**config.mk**
```make
export PLATFORM = ihp-sg13g2
export DESIGN_NAME = aes_axil_regs
export DESIGN_NICKNAME = d
export VERILOG_FILES = /design/src/rtl/aes_axil_regs.sv
export SDC_FILE = /design/constraint.sdc
export NUM_CORES = 1
export LEC_CHECK = 0
export ABC_CLOCK_PERIOD_IN_PS = 13170
export BUFFER_PORTS_ARGS = -buffer_cell sg13g2_buf_2
export CAP_MARGIN = 15
export CORE_MARGIN = 30
export CORE_UTILIZATION = 55
export CTS_CLUSTER_SIZE = 7
export DETAILED_ROUTE_END_ITERATION = 10
export MAX_ROUTING_LAYER = Metal4
export PLACE_DENSITY = 0.82
export REMOVE_ABC_BUFFERS = 1
export SLEW_MARGIN = 10
export SYNTH_ARGS = -nofsm -noshare
export SYNTH_HDL_FRONTEND = slang
export SYNTH_SLANG_ARGS = --single-unit
```
**constraint.sdc**
```tcl
create_clock -name clk -period 13.17 [get_ports clk]
set_clock_uncertainty 0.05 [all_clocks]
set_input_delay 1.9755 -clock clk [delete_from_list [all_inputs] [get_ports clk]]
set_output_delay 1.9755 -clock clk [all_outputs]
set_load 0.02 [all_outputs]
```
**src/rtl/aes_axil_regs.sv**
```systemverilog
`default_nettype none
// ============================================================================
//  Module   : aes_axil_regs
//  Purpose  : AXI-Lite register file for the AES-CTR core (key, IV, start
//             pulse and status).
//  Revision : 1.0  initial release
// ============================================================================
module aes_axil_regs #(
    parameter int ADDR_WIDTH   = 6,
    parameter bit KEY_READABLE = 1'b0
) (
    input  logic                  clk,
    input  logic                  rst,
    input  logic [ADDR_WIDTH-1:0] s_axil_awaddr,
    input  logic                  s_axil_awvalid,
    output logic                  s_axil_awready,
    input  logic [31:0]           s_axil_wdata,
    input  logic [3:0]            s_axil_wstrb,
    input  logic                  s_axil_wvalid,
    output logic                  s_axil_wready,
    output logic [1:0]            s_axil_bresp,
    output logic                  s_axil_bvalid,
    input  logic                  s_axil_bready,
    input  logic [ADDR_WIDTH-1:0] s_axil_araddr,
    input  logic                  s_axil_arvalid,
    output logic                  s_axil_arready,
    output logic [31:0]           s_axil_rdata,
    output logic [1:0]            s_axil_rresp,
    output logic                  s_axil_rvalid,
    input  logic                  s_axil_rready,
    output logic [127:0]          key_o,
    output logic [127:0]          iv_o,
    output logic                  key_iv_valid_o,
    output logic                  start_o,
    input  logic                  core_busy_i,
    input  logic                  core_done_i
);
    localparam logic [1:0] c_resp_okay   = 2'b00;
    localparam logic [1:0] c_resp_slverr = 2'b10;
    localparam logic [3:0] c_idx_ctrl    = 4'h0;
    localparam logic [3:0] c_idx_status  = 4'h1;

    logic        r_ready_en;
    logic        r_aw_held;
    logic [3:0]  r_aw_idx;
    logic        r_w_held;
    logic [31:0] r_w_data;
    logic [3:0]  r_w_strb;
    logic        r_bvalid;
    logic [1:0]  r_bresp;
    logic        r_rvalid;
    logic [31:0] r_rdata;
    logic [1:0]  r_rresp;
    logic [31:0] r_key [4];
    logic [31:0] r_iv  [4];
    logic        r_key_iv_valid;
    logic        r_done;
    logic        r_start_err;
    logic        r_start;

    logic        w_aw_hs, w_w_hs, w_ar_hs, w_commit;
    logic        w_is_ctrl, w_is_status, w_is_key, w_is_iv, w_valid_addr;
    logic        w_strb_any, w_kv_write, w_kv_blocked;
    logic        w_kiv_next, w_start_req, w_start_ok, w_start_rej;
    logic        w_done_clr, w_serr_clr;
    logic [1:0]  w_bresp;
    logic [31:0] w_rdata;
    logic [1:0]  w_rresp;
    logic        w_unused;

    function automatic logic [31:0] f_merge(input logic [31:0] old_val,
                                            input logic [31:0] new_val,
                                            input logic [3:0]  strb);
        logic [31:0] res;
        res = old_val;
        for (int b = 0; b < 4; b++) begin
            if (strb[b]) res[b*8 +: 8] = new_val[b*8 +: 8];
        end
        return res;
    endfunction

    assign w_unused = ^{s_axil_awaddr, s_axil_araddr};

    // Readies stay low until the first edge after reset and while a beat is parked.
    assign s_axil_awready = r_ready_en & ~r_aw_held & ~r_bvalid;
    assign s_axil_wready  = r_ready_en & ~r_w_held  & ~r_bvalid;
    assign s_axil_arready = r_ready_en & ~r_rvalid;

    assign w_aw_hs  = s_axil_awvalid & s_axil_awready;
    assign w_w_hs   = s_axil_wvalid  & s_axil_wready;
    assign w_ar_hs  = s_axil_arvalid & s_axil_arready;
    assign w_commit = r_aw_held & r_w_held;

    always_comb begin
        w_is_ctrl    = (r_aw_idx == c_idx_ctrl);
        w_is_status  = (r_aw_idx == c_idx_status);
        w_is_key     = (r_aw_idx[3:2] == 2'b01);
        w_is_iv      = (r_aw_idx[3:2] == 2'b10);
        w_valid_addr = w_is_ctrl | w_is_status | w_is_key | w_is_iv;
        w_strb_any   = |r_w_strb;
        w_kv_blocked = (w_is_key | w_is_iv) & w_strb_any & core_busy_i;
        w_kv_write   = (w_is_key | w_is_iv) & w_strb_any & ~core_busy_i;
        w_bresp      = (!w_valid_addr || w_kv_blocked) ? c_resp_slverr : c_resp_okay;

        // The start decision looks at KEY_IV_VALID as it will be after this write.
        w_kiv_next = r_key_iv_valid;
        if (w_is_ctrl && r_w_strb[1]) w_kiv_next = r_w_data[8];
        else if (w_kv_write)          w_kiv_next = 1'b0;

        w_start_req = w_is_ctrl & r_w_strb[0] & r_w_data[0];
        w_start_ok  = w_start_req & w_kiv_next & ~core_busy_i;
        w_start_rej = w_start_req & ~w_start_ok;
        w_done_clr  = w_commit & w_is_status & r_w_strb[0] & r_w_data[1];
        w_serr_clr  = w_commit & w_is_status & r_w_strb[0] & r_w_data[2];
    end

    always_comb begin
        w_rdata = 32'd0;
        w_rresp = c_resp_okay;
        case (s_axil_araddr[5:2])
            4'h0:                      w_rdata = {23'd0, r_key_iv_valid, 8'd0};
            4'h1:                      w_rdata = {29'd0, r_start_err, r_done, core_busy_i};
            4'h4, 4'h5, 4'h6, 4'h7:    w_rdata = KEY_READABLE ? r_key[s_axil_araddr[3:2]] : 32'd0;
            4'h8, 4'h9, 4'hA, 4'hB:    w_rdata = r_iv[s_axil_araddr[3:2]];
            default:                   w_rresp = c_resp_slverr;
        endcase
    end

    always_ff @(posedge clk or posedge rst) begin
        if (rst) begin
            r_ready_en     <= 1'b0;
            r_aw_held      <= 1'b0;
            r_aw_idx       <= 4'd0;
            r_w_held       <= 1'b0;
            r_w_data       <= 32'd0;
            r_w_strb       <= 4'd0;
            r_bvalid       <= 1'b0;
            r_bresp        <= c_resp_okay;
            r_rvalid       <= 1'b0;
            r_rdata        <= 32'd0;
            r_rresp        <= c_resp_okay;
            r_key_iv_valid <= 1'b0;
            r_done         <= 1'b0;
            r_start_err    <= 1'b0;
            r_start        <= 1'b0;
            for (int i = 0; i < 4; i++) begin
                r_key[i] <= 32'd0;
                r_iv[i]  <= 32'd0;
            end
        end else begin
            r_ready_en <= 1'b1;
            r_start    <= 1'b0;

            if (w_aw_hs) begin
                r_aw_held <= 1'b1;
                r_aw_idx  <= s_axil_awaddr[5:2];
            end
            if (w_w_hs) begin
                r_w_held <= 1'b1;
                r_w_data <= s_axil_wdata;
                r_w_strb <= s_axil_wstrb;
            end

            if (w_commit) begin
                r_aw_held      <= 1'b0;
                r_w_held       <= 1'b0;
                r_bvalid       <= 1'b1;
                r_bresp        <= w_bresp;
                r_key_iv_valid <= w_kiv_next;
                r_start        <= w_start_ok;
                if (w_kv_write && w_is_key)
                    r_key[r_aw_idx[1:0]] <= f_merge(r_key[r_aw_idx[1:0]], r_w_data, r_w_strb);
                if (w_kv_write && w_is_iv)
                    r_iv[r_aw_idx[1:0]] <= f_merge(r_iv[r_aw_idx[1:0]], r_w_data, r_w_strb);
            end else if (r_bvalid && s_axil_bready) begin
                r_bvalid <= 1'b0;
            end

            // A coincident set beats the W1C clear.
            r_done      <= core_done_i | (r_done & ~w_done_clr);
            r_start_err <= (w_commit & w_start_rej) | (r_start_err & ~w_serr_clr);

            if (w_ar_hs) begin
                r_rvalid <= 1'b1;
                r_rdata  <= w_rdata;
                r_rresp  <= w_rresp;
            end else if (r_rvalid && s_axil_rready) begin
                r_rvalid <= 1'b0;
            end
        end
    end

    assign s_axil_bvalid  = r_bvalid;
    assign s_axil_bresp   = r_bresp;
    assign s_axil_rvalid  = r_rvalid;
    assign s_axil_rdata   = r_rdata;
    assign s_axil_rresp   = r_rresp;
    assign key_o          = {r_key[3], r_key[2], r_key[1], r_key[0]};
    assign iv_o           = {r_iv[3], r_iv[2], r_iv[1], r_iv[0]};
    assign key_iv_valid_o = r_key_iv_valid;
    assign start_o        = r_start;

endmodule
`default_nettype wire

```
==> metrics <==
drt drc 0; Metal3 WL 31700 um; post-place setup slack 9200 ps; CP max stage delay 280 ps; R2R depth 6; grt ovf 0; Critical Path, Cell by Cell buf_2 -> inv_1 -> buf_1 -> buf_1 -> buf_1 -> buf_1 -> buf_1 -> buf_1; Final Max Slew Viols 0; multi-input logic area 0.0118 mm2; post-CTS resize count 0; TritonCTS Buffers 58; synth unique cells 34; final instance area 0.0355 mm2; status complete, no violations; placed inst area roughly 0.033 mm2; initial core utilization 55.3%; Layout area overhead 20.8%; uppermost layer routed Metal4; Slowest-stage cell, CP buf_1; crit end category asynchronous set/reset pin; register area share after synthesis between 50% and 60%; clock tree sinks 339; setup bufs post-CTS 0; crit path DAT 3730 ps; via/cell ratio about 7; Setup crit end iv_o[13]$_DFFE_PP0P_; TritonCTS clock tree built; wire length on Metal4 2400 um; reg2reg start r_w_strb[2]$_DFFE_PP0P_; ANT nets after route 0; Slew headroom 77.5%; I/O pins 356; Yosys Warn Count 1; Synth Cell Area 0.0294 mm2; Max clock buf depth 3; CP dominant cell by count buf_1; most frequent cells in the layout mux2_1, buf_2, dfrbpq_1; WL/cell approximately 43 um; largest net degree at the start of global routing 9; clk root buf buf_8; setup violators final 0; Layout fillers 2295; final cell count without fillers 1686; CP Data Required Time 13260 ps; setup ws final about 9500 ps; Tcrit/Tclk final 27.7%; worst-path fanout max 8; DRT Metal2 WL ~39000 um; hold buffer count at cts 0; Final GP Congestion roughly 0.75; routed wire length 73000 um; initial DRC count 755; die area approximately 0.085 mm2; core region area 0.0532 mm2; post-DP HPWL 57000 um; Max Freq 274 MHz; vias about 12000; max-fanout violation count 0; initial antenna violation count 0; Tap Count 0; first-pass GRT wire length 105000 um; PwrDens between 100 and 150 mW/mm2; Worst-Margin Slew about 560 ps; worst vdd ir 1370 uV; PortBufs ~350; Max Cap Viol 0; DRT Pass-1 Iters 5; Post-layout nets between 1500 and 2000; Setup crit start rst; RSZ-0062 raised after global routing false; number of global-route vias before repair roughly 12000; row cnt 61; R2R Setup Slk 10950 ps; Leakage 1.41 uW; minimum clock period 3640 ps; path category of the worst min-delay check flop to flop; Avg Inst Size Synth 24.4 um2; Die Width 291 um; Register Area 0.0166 mm2; setup TNS 0 ps; maximum level of the CTS H-tree 3; Crit Path Class primary input to asynchronous set/reset pin; clk slew on worst S/H paths ~30 ps; crit start category primary input; final hold vios 0; reg2reg end key_o[119]$_DFFE_PP0P_; layout cell share with drive strength beyond 1 25.3%; Total Power 3800 uW; commonest non-fill, non-tap cell in the layout mux2_1; Inst Count DP 1620; die height 291 um; n_diodes 0; cells after synthesis 1206; All-Layer GR Usage 15.1%; Seq cells post-synth 339; worst-skew pair later-pin latency 330 ps
==> routing by layer <==
metal / global-route usage [%] / vias to the layer above
Metal1: - / 5635
Metal2: 27.5 / 5569
Metal3: 17.0 / 306
Metal4: 0.257 / 0
Metal5: - / -
==> critical path, delay by kind of cell <==
| family | cells | cell delay [ps] |
|---|---|---|
| buffers and inverters | 8 | 1750 |
==> per-stage QoR <==
step	util, %	hold slack, ps
global route	66.8	271
CTS	66.8	253
global placement	61.6	225
finish	66.8	257
floorplan	-	236
detailed placement	61.6	244
==> power by group <==
part           switching (uW)  internal [uW]  total (uW)
clock                     314            663         978
combinational             506            422         928
sequential                151           1750        1900
==> synth_stat cells <==
cell        n  area (um2)
nand2_2     5        54.4
or4_1       1        14.5
or2_1       2        18.1
buf_2      31         281
nand2b_1    8        72.6
and4_1      1        14.5
nor4_1      3        32.7
nor2_1      6        43.5
nor3_1      4        36.3
a21o_1     30         381
nor3_2      1        16.3
and2_1     33         299
nor2b_1     9        81.6
nand4_1     2        21.8
buf_8       4        94.3
buf_16      1        45.4
buf_4      17         247
xor2_1      1        14.5
tielo       1        7.26
nor4_2      3        65.3
nand2_1   103         748
nand3_1     5        45.4
dfrbpq_1  339       16600
tiehi       1        7.26
o21ai_1     9        81.6
inv_1      12        65.3
nor2_2      3        32.7
mux4_1     31        1180
a221oi_1    1        14.5
a22oi_1    69         749
a21oi_1     7        63.5
buf_1      37         269
mux2_1    425        7710
and3_1      1        12.7
==> worst min-delay path by stage <==
stage	endpoint	start	slack, ps	depth (start not counted)
floorplan	start_o$_DFF_PP0_	r_w_data[0]$_DFFE_PP0P_	240	2
global route	s_axil_rdata[8]$_DFFE_PP0P_	s_axil_rdata[8]$_DFFE_PP0P_	270	2
global placement	s_axil_rdata[1]$_DFFE_PP0P_	s_axil_rdata[1]$_DFFE_PP0P_	230	2
detailed placement	s_axil_rdata[1]$_DFFE_PP0P_	s_axil_rdata[1]$_DFFE_PP0P_	240	2
finish	s_axil_rdata[8]$_DFFE_PP0P_	s_axil_rdata[8]$_DFFE_PP0P_	260	2
CTS	s_axil_rdata[8]$_DFFE_PP0P_	s_axil_rdata[8]$_DFFE_PP0P_	250	2
==> sequential cells by signal, summed over array words and instances (netlist names), 4 cells and up <==
name,count
r_w_strb,4
s_axil_rdata,32
r_aw_idx,4
iv_o,128
r_w_data,32
key_o,128
==> kinds of logic (layout without fill, tap and decap cells) <==
kind of cell	after synthesis	after routing	synth area share (%)
xor+xnor	1	1	0.0493
buf+inv	102	581	3.40
flops	339	339	56.4
simple gates	190	190	5.47
other cells	2	3	0.0493
compound gates	116	116	4.38
mux	456	456	30.2
==> area by class of cell <==
| type | count | share of cell area (%) |
|---|---|---|
| clock buffer | 65 | 7.74 |
| clock inverter | 1 | 0.0306 |
| inverter | 12 | 0.184 |
| multi-input combinational | 763 | 33.2 |
| sequential | 339 | 46.7 |
| tie | 3 | 0.0612 |
| timing repair buffer | 503 | 12.1 |
No activity file was read; power rests on OpenSTA's default activity.
